$ cat src/rtl/ram16x8_arbiter.sv
// Two-port round-robin arbiter and strobe sequencer for the 16x8 RAM.
// Define RAM_ARB_FIXED_PRIO_EN to make port A win every tie.
module ram16x8_arbiter #(
  parameter int ADDR_W = 4,
  parameter int DATA_W = 8
) (
  input  logic              clk,
  input  logic              rst_n,
  input  logic              req_a,
  input  logic              req_b,
  input  logic              we_a,
  input  logic              we_b,
  input  logic [ADDR_W-1:0] addr_a,
  input  logic [ADDR_W-1:0] addr_b,
  input  logic [DATA_W-1:0] wdata_a,
  input  logic [DATA_W-1:0] wdata_b,
  output logic              gnt_a,
  output logic              gnt_b,
  output logic              rvalid_a,
  output logic              rvalid_b,
  output logic [DATA_W-1:0] rdata_a,
  output logic [DATA_W-1:0] rdata_b,
  output logic              ram_ce,
  output logic              ram_rd_en,
  output logic              ram_wr_en,
  output logic [ADDR_W-1:0] ram_addr,
  output logic [DATA_W-1:0] ram_data_in,
  input  logic [DATA_W-1:0] ram_data_out,
  input  logic              ram_valid,
  output logic              busy
);

  typedef enum logic [1:0] {
    IDLE,
    WR,
    RD1,
    RD2
  } state_t;

  state_t              r_state;
  logic                r_last_b;
  logic                r_win_b;
  logic                w_any;
  logic                w_win_b;
  logic                w_we;
  logic [ADDR_W-1:0]   w_addr;
  logic [DATA_W-1:0]   w_wdata;

  assign w_any   = req_a | req_b;
  assign w_we    = w_win_b ? we_b : we_a;
  assign w_addr  = w_win_b ? addr_b : addr_a;
  assign w_wdata = w_win_b ? wdata_b : wdata_a;
  assign busy    = (r_state != IDLE);

  // Tie goes to the port that was not granted last.
  always_comb begin
    w_win_b = 1'b0;
    unique case (1'b1)
      (req_a && !req_b): w_win_b = 1'b0;
      (!req_a && req_b): w_win_b = 1'b1;
      default: begin
`ifdef RAM_ARB_FIXED_PRIO_EN
        w_win_b = 1'b0;
`else
        w_win_b = ~r_last_b;
`endif
      end
    endcase
  end

  always_ff @(posedge clk or negedge rst_n) begin
    if (!rst_n) begin
      r_state     <= IDLE;
      r_last_b    <= 1'b1;
      r_win_b     <= 1'b0;
      gnt_a       <= 1'b0;
      gnt_b       <= 1'b0;
      rvalid_a    <= 1'b0;
      rvalid_b    <= 1'b0;
      rdata_a     <= '0;
      rdata_b     <= '0;
      ram_ce      <= 1'b0;
      ram_rd_en   <= 1'b0;
      ram_wr_en   <= 1'b0;
      ram_addr    <= '0;
      ram_data_in <= '0;
    end else begin
      gnt_a    <= 1'b0;
      gnt_b    <= 1'b0;
      rvalid_a <= 1'b0;
      rvalid_b <= 1'b0;
      case (r_state)
        IDLE: begin
          if (w_any) begin
            r_state     <= w_we ? WR : RD1;
            r_win_b     <= w_win_b;
            r_last_b    <= w_win_b;
            gnt_a       <= ~w_win_b;
            gnt_b       <= w_win_b;
            ram_ce      <= 1'b1;
            ram_wr_en   <= w_we;
            ram_rd_en   <= ~w_we;
            ram_addr    <= w_addr;
            ram_data_in <= w_wdata;
          end
        end
        WR: begin
          r_state   <= IDLE;
          ram_ce    <= 1'b0;
          ram_wr_en <= 1'b0;
        end
        RD1: begin
          r_state <= RD2;
        end
        RD2: begin
          r_state   <= IDLE;
          ram_ce    <= 1'b0;
          ram_rd_en <= 1'b0;
          if (ram_valid) begin
            if (r_win_b) begin
              rdata_b  <= ram_data_out;
              rvalid_b <= 1'b1;
            end else begin
              rdata_a  <= ram_data_out;
              rvalid_a <= 1'b1;
            end
          end
        end
        default: r_state <= IDLE;
      endcase
    end
  end

endmodule

$ cat config.mk
export PLATFORM = asap7
export DESIGN_NAME = ram16x8_arbiter
export DESIGN_NICKNAME = d
export VERILOG_FILES = /design/src/rtl/ram16x8_arbiter.sv
export SDC_FILE = /design/constraint.sdc
export NUM_CORES = 1
export LEC_CHECK = 0
export ABC_AREA = 0
export BUFFER_PORTS_ARGS = -buffer_cell BUFx2_ASAP7_75t_R
export CAP_MARGIN = 10
export CELL_PAD_IN_SITES_DETAIL_PLACEMENT = 1
export CELL_PAD_IN_SITES_GLOBAL_PLACEMENT = 1
export CORE_MARGIN = 3
export CORE_UTILIZATION = 39
export CORNER = TC
export DETAILED_ROUTE_END_ITERATION = 6
export PLACE_DENSITY_LB_ADDON = 0.1
export SETUP_SLACK_MARGIN = 20.0
export SYNTH_ARGS = -nofsm -noshare
export SYNTH_HDL_FRONTEND = slang
export SYNTH_SLANG_ARGS = --single-unit
$ cat constraint.sdc
# times in ps, capacitances in fF
create_clock -name clk -period 240 [get_ports clk]
set_input_delay 12 -clock clk [delete_from_list [all_inputs] [get_ports clk]]
set_output_delay 12 -clock clk [all_outputs]
set_load 0.5 [all_outputs]
# Yosys cells after proc, flatten, opt, wreduce, memory -nomap -nowiden
# Index checks and enable logic that the tools add are counted.
op_classes:
  muxes: 23
  reduce_logical: 16
  n_bitwise: 5
  n_eq_ne: 4
op_table:
  columns: ["cell", "count"]
  rows:
  - ["1-bit 2-to-1 mux", 14]
  - ["8-bit 2-to-1 mux", 1]
  - ["1-bit case mux with 2 select lines", 4]
  - ["2-bit AND reduction", 4]
  - ["2-bit nonzero test", 4]
  - ["2-bit case mux with 3 select lines", 1]
  - ["3-bit AND reduction", 2]
  - ["2-bit equality test (second input constant)", 2]
  - ["2-bit 2-to-1 mux", 2]
  - ["4-bit 2-to-1 mux", 1]
  - ["1-bit NOT", 4]
  - ["2-bit by 1-bit equality test with 1-bit output (second input constant)", 1]
  - ["1-bit logical AND", 2]
  - ["1-bit logical NOT", 2]
  - ["2-bit logical NOT", 1]
  - ["2-bit inequality test (second input constant)", 1]
  - ["2-bit OR reduction", 1]
  - ["1-bit bitwise OR", 1]
word_totals:
  input_bits: 39
  reg_bits: 39

# Longest topological paths before layout
# Gate-level depths: netlist of the first run.
depth:
  word_depth: 7
  ltp_mapped: 6
  depth_no_buf: 4

# Worst setup path after synthesis of the first run
# OpenSTA, ideal clock, no wires.
synth_path:
  path_kind: "flip-flop to flip-flop"
  from: "register r_state[0]"
  to: "register ram_data_in[6]"
  arrival_time_ps: 216.5
  path_slack_ps: 15.0
  period_less_slack_ps: 225.0
  n_path_buf: 1
  stages_incl_launch_ff: 5
  cell_sequence: "DFFASRHQNx1 -> AND2x4 -> OA211x2 -> BUFx6f -> AO222x2"
synth_via:
  elab_chain_cells: 2
synth_rtl:
  columns: ["element", "line_no", "text"]
  rows:
  - ["from (decl)", "40", "state_t r_state;"]
  - ["from (signal assigned)", "95", "r_state <= w_we ? WR : RD1;"]
  - ["2-bit logical NOT", "92", "case (r_state)"]
  - ["2-bit AND reduction (no line)", null, null]
  - ["to (signal assigned)", "104", "ram_data_in <= w_wdata;"]
  - ["to (decl)", "27", "output logic [DATA_W-1:0] ram_data_in,"]
# Every way passes these cells.
# A chain may end at the register's enable or synchronous reset.

# Worst setup path in the final report of the first run
layout_path:
  from: "register r_state[0]"
  to: "register ram_addr[3]"
layout_via:
  elab_chain_cells: 2
layout_rtl:
  columns: ["element", "line_no", "text"]
  rows:
  - ["2-bit logical NOT", "92", null]
  - ["2-bit AND reduction (no line)", null, null]
  - ["to (signal assigned)", "103", "ram_addr <= w_addr;"]
  - ["to (decl)", "26", "output logic [ADDR_W-1:0] ram_addr,"]
# Every way passes these cells.

==> results of run 1 <==
==> metal layers <==
layer,vias to the layer above,GRT usage (%)
M7,-,0
M4,63,2.71
M6,0,0
M5,0,3.18
M1,867,-
M3,172,10.3
M2,1242,7.92
==> registers in the layout, indices dropped and copies added, names as in the netlist <==
| signal | cells |
|---|---|
| ram_data_in | 8 |
| ram_wr_en | 1 |
| rvalid_a | 1 |
| ram_addr | 4 |
| gnt_a | 1 |
| r_win_b | 1 |
| rvalid_b | 1 |
| rdata_a | 8 |
| r_last_b | 1 |
| ram_ce | 1 |
| rdata_b | 8 |
| r_state | 2 |
| ram_rd_en | 1 |
| gnt_b | 1 |
==> kinds of logic (layout without fill, tap and decap cells) <==
kind of cell / Yosys count / in the layout / share of synthesized area (%)
buffers and inverters: 51 / 207 / 10.9
AOI/OAI and AO/OA: 42 / 44 / 20.2
DFF: 39 / 39 / 59.6
and+or+nand+nor: 24 / 24 / 8.70
adders and majority gates: 1 / 1 / 0.529
other: 1 / 39 / 0.176
==> synthesized netlist by cell type (all sizes together) <==
| cell type | number |
|---|---|
| OA211 | 3 |
| OR3 | 2 |
| AND3 | 3 |
| AO22 | 1 |
| OAI22 | 1 |
| INV | 44 |
| OA21 | 4 |
| OR2 | 1 |
| NAND2 | 1 |
| AND2 | 1 |
| NOR2 | 16 |
| AO222 | 12 |
| AO21 | 20 |
| MAJ | 1 |
| OAI21 | 1 |
| BUF | 7 |
| TIEHI | 1 |
| DFFASRHQN | 39 |
==> worst register-to-register path, stage by stage (launching register included) <==
cell	delay, ps
DFFASRHQNx1	73
BUFx3	26
AND2x4	22
OA211x2	50
AO222x2	48
==> timing repair <==
item / in CTS / in global routing
endpoints found under the hold margin: 54 / 1
cloned: 0 / 4
gates resized for setup: 0 / 10
setup buffers: 2 / 1
pin swaps: 1 / 9
endpoints found under the setup margin: 10 / 22
hold buffers: 71 / 1
==> power by group through the flow <==
stage | sequential, uW | clock [uW] | combinational, uW
after floorplan | 370 | 0 | 254
after global placement | 374 | 0 | 388
after detailed placement | 375 | 0 | 391
after CTS | 366 | 118 | 423
after global routing | 373 | 126 | 472
final | 369 | 119 | 445
==> path summary, 6_finish.rpt <==
path	startpoint	to	slack (ps)
setup / recovery	r_state[0]$_DFFE_PN0P_	ram_addr[3]$_DFFE_PN0P_	15
hold / removal	we_a	ram_rd_en$_DFFE_PN0P_	3
setup reg to reg	r_state[0]$_DFFE_PN0P_	ram_addr[3]$_DFFE_PN0P_	15
hold reg to reg	ram_rd_en$_DFFE_PN0P_	ram_rd_en$_DFFE_PN0P_	69
max in group asynchronous	rst_n	r_last_b$_DFFE_PN1P_	168
min in group asynchronous	rst_n	rdata_b[5]$_DFFE_PN0P_	4
==> per-stage QoR <==
stage | area [um2] | std cells | power [uW] | setup WS [ps] | util, %
global route | 40.3 | 410 | 971 | 12.9 | 67.2
global placement | 33.2 | 323 | 762 | 25.4 | 55.3
finish | 40.3 | 410 | 933 | 15.0 | 67.2
CTS | 39.4 | 404 | 907 | 22.8 | 65.6
floorplan | 26.6 | 196 | 624 | 16.0 | -
detailed placement | 33.2 | 323 | 766 | 22.1 | 55.3
==> cell type report <==
| type | instances | area share [%] |
|---|---|---|
| sequential | 39 | 36.7 |
| timing repair buffer | 155 | 28.9 |
| multi-input combinational | 69 | 19.2 |
| inverter | 44 | 4.88 |
| tie | 39 | 4.23 |
| tap | 56 | 4.05 |
| clock buffer | 7 | 1.84 |
| clock inverter | 1 | 0.181 |
==> metrics, run 1 <==
Highest Clock Rate=4440 MHz; via density per instance=5.72; CP required=290 ps; Hold Path Depth=4; M3 routed WL=487 um; Crit-path slowest cell=DFFASRHQNx1; sequential fraction of the synthesis area=59.6%; WS Path Type=reg -> reg; Comb power frac=47.7%; worst skew pair latency=56 ps; Storage cell area=14.8 um2; wire per inst=2.28 um; DRT M2 WL=265 um; Port Buffers=74; Slew headroom=69.0%; TritonCTS clock tree=built; DIE WIDTH=14.0 um; switching pwr=315 uW; Max Buffers Root-to-Sink=2; Buf/Inv on CP=1; GPL Wtd Cong=0.514; Pre-Repair DR Iteration Count=4; synth top area cells=DFFASRHQNx1 60%, AO222x2 8.5%, INVx1 7.6%, AO21x1 7.1%, NOR2x1 5.6%; CP Depth=4; syn avg cell area=0.157 um2; total congestion overflow=0; via count=2,344; minimum clock period=225 ps; synth-to-layout area growth=62.5%; Chip Height=14.0 um; worst slew pin tran=99.0 ps; Initial Util=41.4%; outcome=finished, final reports clean; Root Driver=BUFx2; Die Footprint=195 um2; largest net degree at the start of global routing=22; cell count after synthesis=158; final max-slew violation count=0; CP Cell Sequence=BUFx3 -> AND2x4 -> OA211x2 -> AO222x2; Clock transition at path regs=40 ps; Worst Skew=6.73 ps; most frequent cells in the layout=151 x BUFx2, 43 x INVx1, 39 x DFFASRHQNx1, 39 x TIEHIx1, 20 x AO21x1; Pint=618 uW; ant diodes=0; Final #Nets=392; leakage=0.0272 uW; clock share of power=12.8%; HPWL after DPL=566 um; DRT Wirelength=933 um; Fillers=500; M4 WL=103 um; Worst Setup End Kind=register; core box area=60.0 um2; Hold Violations, Final=0; Netlist cell types=21; Worst Reg-to-Reg Cells=4; Min-Delay Path Class=in -> reg; IO Pins=75; Tot GR Track Use=4.92%; Max IR drop VDD=0.00443 V; setup TNS=0 ps; # Max-Cap Violations=0; drc violations=0; Ys Warns=1; worst stage delay on the critical path=73 ps; CP top delay family=compound AO/OA/AOI/OAI gates; first-pass GRT wire length=1200 um; post-synth top area share=59.6%; final worst-path cycle share=93.8%; clock buffer count from CTS=5; switching share of power=33.8%; unrepaired setup endpoints after global routing=true; initial DRC count=55; Post-Syn Area=24.8 um2; # rows=28; Seq cells post-synth=39; final setup violation count=0; Critical Path Start Type=register; Post-DRT Antenna Nets=0; top layer in use=M5; critical path fanouts, max=8; commonest non-fill, non-tap cell in the layout=BUFx2; clk sinks=39; WHS=3.17 ps; Seq pwr share=39.5%; multi-input logic area=7.76 um2; H-Tree Depth=2; crit path DAT=275 ps; pwr dens=23,100 nW/um2; share of cells above drive strength 1=53.7%; vias in the first global route=2,224; post-synth top area cell=DFFASRHQNx1
Note: power is estimated with default switching activity, not from simulation.
==> run 2, diff against run 1 <==
--- a/config.mk
+++ b/config.mk
@@ -10,9 +10,11 @@
 export CAP_MARGIN = 10
 export CELL_PAD_IN_SITES_DETAIL_PLACEMENT = 1
 export CELL_PAD_IN_SITES_GLOBAL_PLACEMENT = 1
+export CORE_ASPECT_RATIO = 0.6
 export CORE_MARGIN = 3
 export CORE_UTILIZATION = 39
 export CORNER = TC
+export CTS_BUF_LIST = BUFx16f_ASAP7_75t_R
 export DETAILED_ROUTE_END_ITERATION = 6
 export PLACE_DENSITY_LB_ADDON = 0.1
 export SETUP_SLACK_MARGIN = 20.0
==> metrics, run 2 (synthesis gave the netlist of run 1 again) <==
crit path DAT=238 ps (-37 ps); DIE WIDTH=16.3 um (+17%); Placed Instances=309 (-4.3%); CTS-repair resized insts=0 (unchanged); vias in the first global route=1,941 (-13%); fin area=35.6 um2 (-12%); Hold Violations, Final=0 (unchanged); reg2reg end=ram_data_in[6]$_DFFE_PN0P_; Chip Height=12.2 um (-13%); drc violations=0 (unchanged); fin cells=330 (-20%); Seq pwr share=37.3% (-2.2 points); leakage=0.0233 uW (-14%); Pre-Repair DR Iteration Count=2 (-2); Fillers=456 (-8.8%); Highest Clock Rate=4600 MHz (+3.5%); via density per instance=5.99 (+4.8%); most frequent cells in the layout=84 x BUFx2, 44 x INVx1, 39 x DFFASRHQNx1, 39 x TIEHIx1, 20 x AO21x1; synth-to-layout area growth=43.4%; final max-slew violation count=0 (unchanged); worst skew pair latency=40 ps (-17 ps); IO Pins=75 (unchanged); Critical Path Start Type=register; commonest non-fill, non-tap cell in the layout=BUFx2; Worst Skew=2.25 ps (-4.49 ps); first-pass GRT wire length=1090 um (-9.3%); Max IR drop VDD=0.0108 V (+140%); # rows=21 (-25%); worst slew pin tran=108 ps (+8.74 ps); total congestion overflow=0 (unchanged); final setup violation count=0 (unchanged); Slew headroom=66.3% (-2.7 points); outcome=finished, final reports clean; Initial Util=42.7% (+1.3 points); minimum clock period=217 ps (-7.67 ps); critical path fanouts, max=16 (+8); Max Buffers Root-to-Sink=2 (unchanged); TritonCTS clock tree=built; Clock transition at path regs=11 ps (-29 ps); CP required=261 ps (-29 ps); Die Footprint=198 um2 (+1.6%); R2R setup slack=23 ps (+8 ps); clock share of power=22.7% (+9.9 points); Tot GR Track Use=4.43% (-0.50 points); Final #Nets=326 (-17%); via count=1,977 (-16%); Worst Reg-to-Reg Cells=4 (unchanged); Root Driver=BUFx16f; Comb power frac=40.0% (-7.7 points); pwr dens=28,000 nW/um2 (+21%); switching share of power=30.5% (-3.3 points); HPWL after DPL=605 um (+6.8%); Min-Delay Path Class=in -> async; Post-DRT Antenna Nets=0 (unchanged); # Max-Cap Violations=0 (unchanged); DRT Wirelength=737 um (-21%); Pint=693 uW (+12%); worst r2r src=r_state[1]$_DFFE_PN0P_; Core Util, Final=61.2% (-6.0 points); Worst Setup End Kind=register; wire per inst=2.23 um (-1.9%); WS Path Type=reg -> reg; ant diodes=0 (unchanged); clk sinks=39 (unchanged); setup TNS=0 ps (unchanged); core box area=58.2 um2 (-3.1%); largest net degree at the start of global routing=24 (+9.1%); H-Tree Depth=2 (unchanged); clock buffer count from CTS=5 (unchanged); switching pwr=304 uW (-3.6%); initial DRC count=53 (-3.6%); unrepaired setup endpoints after global routing=true; Regs by FF count=ram_data_in (8), rdata_a (8), rdata_b (8); final worst-path cycle share=90.6% (-3.2 points); GPL Wtd Cong=0.532 (+3.5%); share of cells above drive strength 1=42.0% (-12 points); area post-placement=32.8 um2 (-1.2%); Port Buffers=74 (unchanged)
[run 2: cell type report]
type                    count  area, um2  share of cell area [%]
well taps                  42       1.22                    3.44
tie cells                  39       1.71                    4.79
flip-flops and latches     39       14.8                    41.5
repair buffers             91       6.85                    19.3
inverters                  44       1.94                    5.45
multi-input cells          67       7.29                    20.5
clock inverters             3      0.190                   0.533
clock buffers               5       1.60                    4.51
[run 2: critical path, cell delays in order (launching register included)]
cell and delay (ps):
DFFASRHQNx1 72, AND2x4 30, OA21x2 22, INVx2 32
AO222x2 39
[run 2: stage by stage]
stage / total power (uW) / hold WS [ps] / worst slack (ps)
final: 997 / 0.624 / 22.6
after detailed placement: 770 / 31.8 / 20.9
after floorplan: 624 / -14.7 / 16.0
after global placement: 764 / 32.3 / 24.7
after global routing: 1040 / 0.0702 / 18.1
after CTS: 1000 / 0.673 / 21.2
[run 2: how the worst max path moves through the flow]
stage               slack (ps)                    from                          to  depth (start not counted)
global route                18  r_state[1]$_DFFE_PN0P_         r_win_b$_DFFE_PN0P_                          4
floorplan                   16  r_state[0]$_DFFE_PN0P_     ram_addr[0]$_DFFE_PN0P_                          4
detailed placement          21  r_state[1]$_DFFE_PN0P_  ram_data_in[2]$_DFFE_PN0P_                          3
CTS                         21  r_state[0]$_DFFE_PN0P_  ram_data_in[2]$_DFFE_PN0P_                          3
finish                      23  r_state[1]$_DFFE_PN0P_  ram_data_in[6]$_DFFE_PN0P_                          4
global placement            25  r_state[1]$_DFFE_PN0P_  ram_data_in[2]$_DFFE_PN0P_                          3
[run 2: what timing repair did]
item                                   CTS  global route
hold buffers                            10             0
setup buffers                            1             2
cloned                                   0             0
endpoints found under the hold margin   37             0
setup endpoints to repair                1            10
[run 2: per-layer routing]
layer | up-vias | wire length [um] | track usage [%]
M1 | 729 | - | -
M2 | 1054 | 249 | 8.48
M3 | 143 | 286 | 7.41
M4 | 51 | 124 | 3.57
M5 | 0 | 77 | 2.65
M6 | 0 | 0 | 0
M7 | - | 0 | 0
[run 2: power by group through the flow]
stage | logic [uW] | registers [uW] | clock network (uW)
2_1_floorplan | 254 | 370 | 0
3_3_place_gp | 389 | 375 | 0
3_5_place_dp | 394 | 376 | 0
4_1_cts | 402 | 373 | 228
5_1_grt | 430 | 377 | 234
6_report | 399 | 371 | 227
==> run 3, diff against run 2 <==
--- a/config.mk
+++ b/config.mk
@@ -16,6 +16,7 @@
 export CORNER = TC
 export CTS_BUF_LIST = BUFx16f_ASAP7_75t_R
 export DETAILED_ROUTE_END_ITERATION = 6
+export GPL_TIMING_DRIVEN = 0
 export PLACE_DENSITY_LB_ADDON = 0.1
 export SETUP_SLACK_MARGIN = 20.0
 export SYNTH_ARGS = -nofsm -noshare
==> metrics, run 3 (synthesis gave the netlist of run 1 again) <==
via count=2,118 (+7.1%); R2R setup slack=16 ps (-7 ps); # rows=21 (unchanged); DIE WIDTH=16.3 um (unchanged); TritonCTS clock tree=built; M3 routed WL=327 um (+14%); Final #Nets=349 (+7.1%); WHS=-4.13 ps (-4.76 ps); reg2reg end=ram_addr[0]$_DFFE_PN0P_; most frequent cells in the layout=87 x BUFx2, 43 x INVx1, 39 x DFFASRHQNx1, 39 x TIEHIx1, 20 x AO21x1; switching share of power=30.9% (+0.40 points); Fillers=464 (+1.8%); Hold Violations, Final=4 (+4); Clock transition at path regs=12 ps (+2 ps); routing usage on M3=7.56% (+0.15 points); clk sinks=39 (unchanged); pwr dens=28,000 nW/um2 (about the same); worst skew pair latency=41 ps (about the same); switching pwr=330 uW (+8.7%); Port Buffers=74 (unchanged); leakage=0.0285 uW (+22%); Comb power frac=43.2% (+3.2 points); Regs by FF count=ram_data_in (8), rdata_a (8), rdata_b (8); wire per inst=2.32 um (+3.8%); core box area=58.2 um2 (unchanged); synth-to-layout area growth=53.9%; CP required=274 ps (+13 ps); total congestion overflow=0 (unchanged); worst stage delay on the critical path=75 ps (+3 ps); HPWL after DPL=600 um (-0.69%); via density per instance=6.00 (+0.15%); DRT Wirelength=818 um (+11%); Core Util, Final=65.7% (+4.5 points); outcome=finished, violations left; Tot GR Track Use=4.68% (+0.25 points); Die Footprint=198 um2 (unchanged); crit path DAT=258 ps (+20 ps); WS Path Type=reg -> reg; M4 global-route usage=3.69% (+0.12 points); M2 Track Usage GR=9.35% (+0.86 points); Post-DRT Antenna Nets=0 (unchanged); M4 WL=128 um (+3.2%); Critical Path Start Type=register; drc violations=0 (unchanged); Pre-Repair DR Iteration Count=2 (unchanged); Max IR drop VDD=0.0135 V (+24%); worst r2r src=r_state[1]$_DFFE_PN0P_; ant diodes=0 (unchanged); Crit-path slowest cell=DFFASRHQNx1; commonest non-fill, non-tap cell in the layout=BUFx2; worst slew pin tran=176 ps (+68.4 ps); Seq pwr share=34.9% (-2.4 points); failing checks=hold timing; share of cells above drive strength 1=46.6% (+4.6 points); minimum clock period=224 ps (+6.82 ps); Worst Setup End Kind=register; final worst-path cycle share=93.4% (+2.8 points); Top Usage Layer GRT=M2; Initial Util=42.7% (unchanged); critical path fanouts, max=5 (-11); setup TNS=0 ps (unchanged); Worst Skew=3.00 ps (+0.749 ps); first-pass GRT wire length=1150 um (+5.7%); clock share of power=22.0% (-0.7 points); # Max-Cap Violations=0 (unchanged); clock buffer count from CTS=5 (unchanged); Max Buffers Root-to-Sink=2 (unchanged); Pint=739 uW (+6.7%); H-Tree Depth=2 (unchanged); Worst Reg-to-Reg Cells=4 (unchanged); vias in the first global route=1,995 (+2.8%); Highest Clock Rate=4460 MHz (-3.0%); Root Driver=BUFx16f; Min-Delay Path Class=in -> async; GPL Wtd Cong=0.525 (-1.3%); IO Pins=75 (unchanged); unrepaired setup endpoints after global routing=true; CP Cell Sequence=AND2x4 -> OA211x2 -> BUFx6f -> AO222x2; Chip Height=12.2 um (unchanged); final max-slew violation count=0 (unchanged); Slew headroom=45.0% (-21 points); largest net degree at the start of global routing=40 (+67%); DRT M2 WL=276 um (+11%); area post-placement=33.2 um2 (+1.2%); initial DRC count=45 (-15%); final setup violation count=0 (unchanged); fin area=38.2 um2 (+7.3%)
run 3: cell count changes in the layout (fill, tap and decap cells not counted):
cell,previous run,this run
INVx4,1,0
BUFx2,84,87
BUFx6f,2,12
INVx3,0,2
BUFx3,5,15
INVx5,0,1
INVx1,44,43
INVx2,2,1
run 3: per-stage QoR:
step	hold slack (ps)	instances	setup slack [ps]	total power [uW]
after floorplan	-14.7	196	16.0	624
after global placement	38.2	312	0.396	776
after detailed placement	38.5	312	0.604	781
after CTS	0.103	337	16.1	1050
after global routing	0.448	353	13.0	1110
final	-4.13	353	15.8	1070
run 3: power by group through the flow:
stage	Sequential [uW]	Combinational [uW]	Clock, uW
6_report	373	462	235
4_1_cts	373	440	235
3_5_place_dp	378	404	0
2_1_floorplan	370	254	0
3_3_place_gp	376	400	0
5_1_grt	379	493	243
run 3: how the worst max path moves through the flow:
stage / startpoint / end / cells after the start
after floorplan: r_state[0]$_DFFE_PN0P_ / ram_addr[0]$_DFFE_PN0P_ / 4
after global placement: r_state[0]$_DFFE_PN0P_ / ram_addr[0]$_DFFE_PN0P_ / 4
after detailed placement: r_state[0]$_DFFE_PN0P_ / ram_addr[2]$_DFFE_PN0P_ / 4
after CTS: r_state[1]$_DFFE_PN0P_ / ram_addr[1]$_DFFE_PN0P_ / 4
after global routing: r_state[0]$_DFFE_PN0P_ / ram_addr[2]$_DFFE_PN0P_ / 4
final: r_state[1]$_DFFE_PN0P_ / ram_addr[0]$_DFFE_PN0P_ / 4
run 3: worst max-delay path: cells and delay by family, from the launching register on:
| family | cells | cell delay [ps] |
|---|---|---|
| and+or+nand+nor | 1 | 31 |
| buffers and inverters | 1 | 23 |
| DFF | 1 | 75 |
| AOI/OAI and AO/OA | 2 | 86 |
run 3: final cells by class:
class / instances / area, um2 / share of cell area [%]
Timing Repair Buffer: 107 / 8.38 / 21.9
Buffer: 7 / 1.02 / 2.67
Multi-Input combinational cell: 67 / 7.29 / 19.1
Tie cell: 39 / 1.71 / 4.47
Clock inverter: 3 / 0.233 / 0.611
Sequential cell: 39 / 14.8 / 38.7
Tap cell: 42 / 1.22 / 3.21
Clock buffer: 5 / 1.60 / 4.20
Inverter: 44 / 1.95 / 5.11
run 3: what timing repair did:
| action | 4_1_cts | 5_1_grt |
|---|---|---|
| gates cloned | 1 | 1 |
| pin swaps | 3 | 3 |
| hold endpoints to repair | 16 | 3 |
| setup buffers | 7 | 11 |
| hold buffers | 9 | 4 |
| endpoints found under the setup margin | 29 | 30 |
| resized for setup | 7 | 4 |
run 3: metal layers:
layer | vias up | share of wire (%)
M7 | - | 0
M6 | 0 | 0
M5 | 0 | 11
M4 | 54 | 16
M3 | 166 | 40
M2 | 1123 | 34
M1 | 775 | -
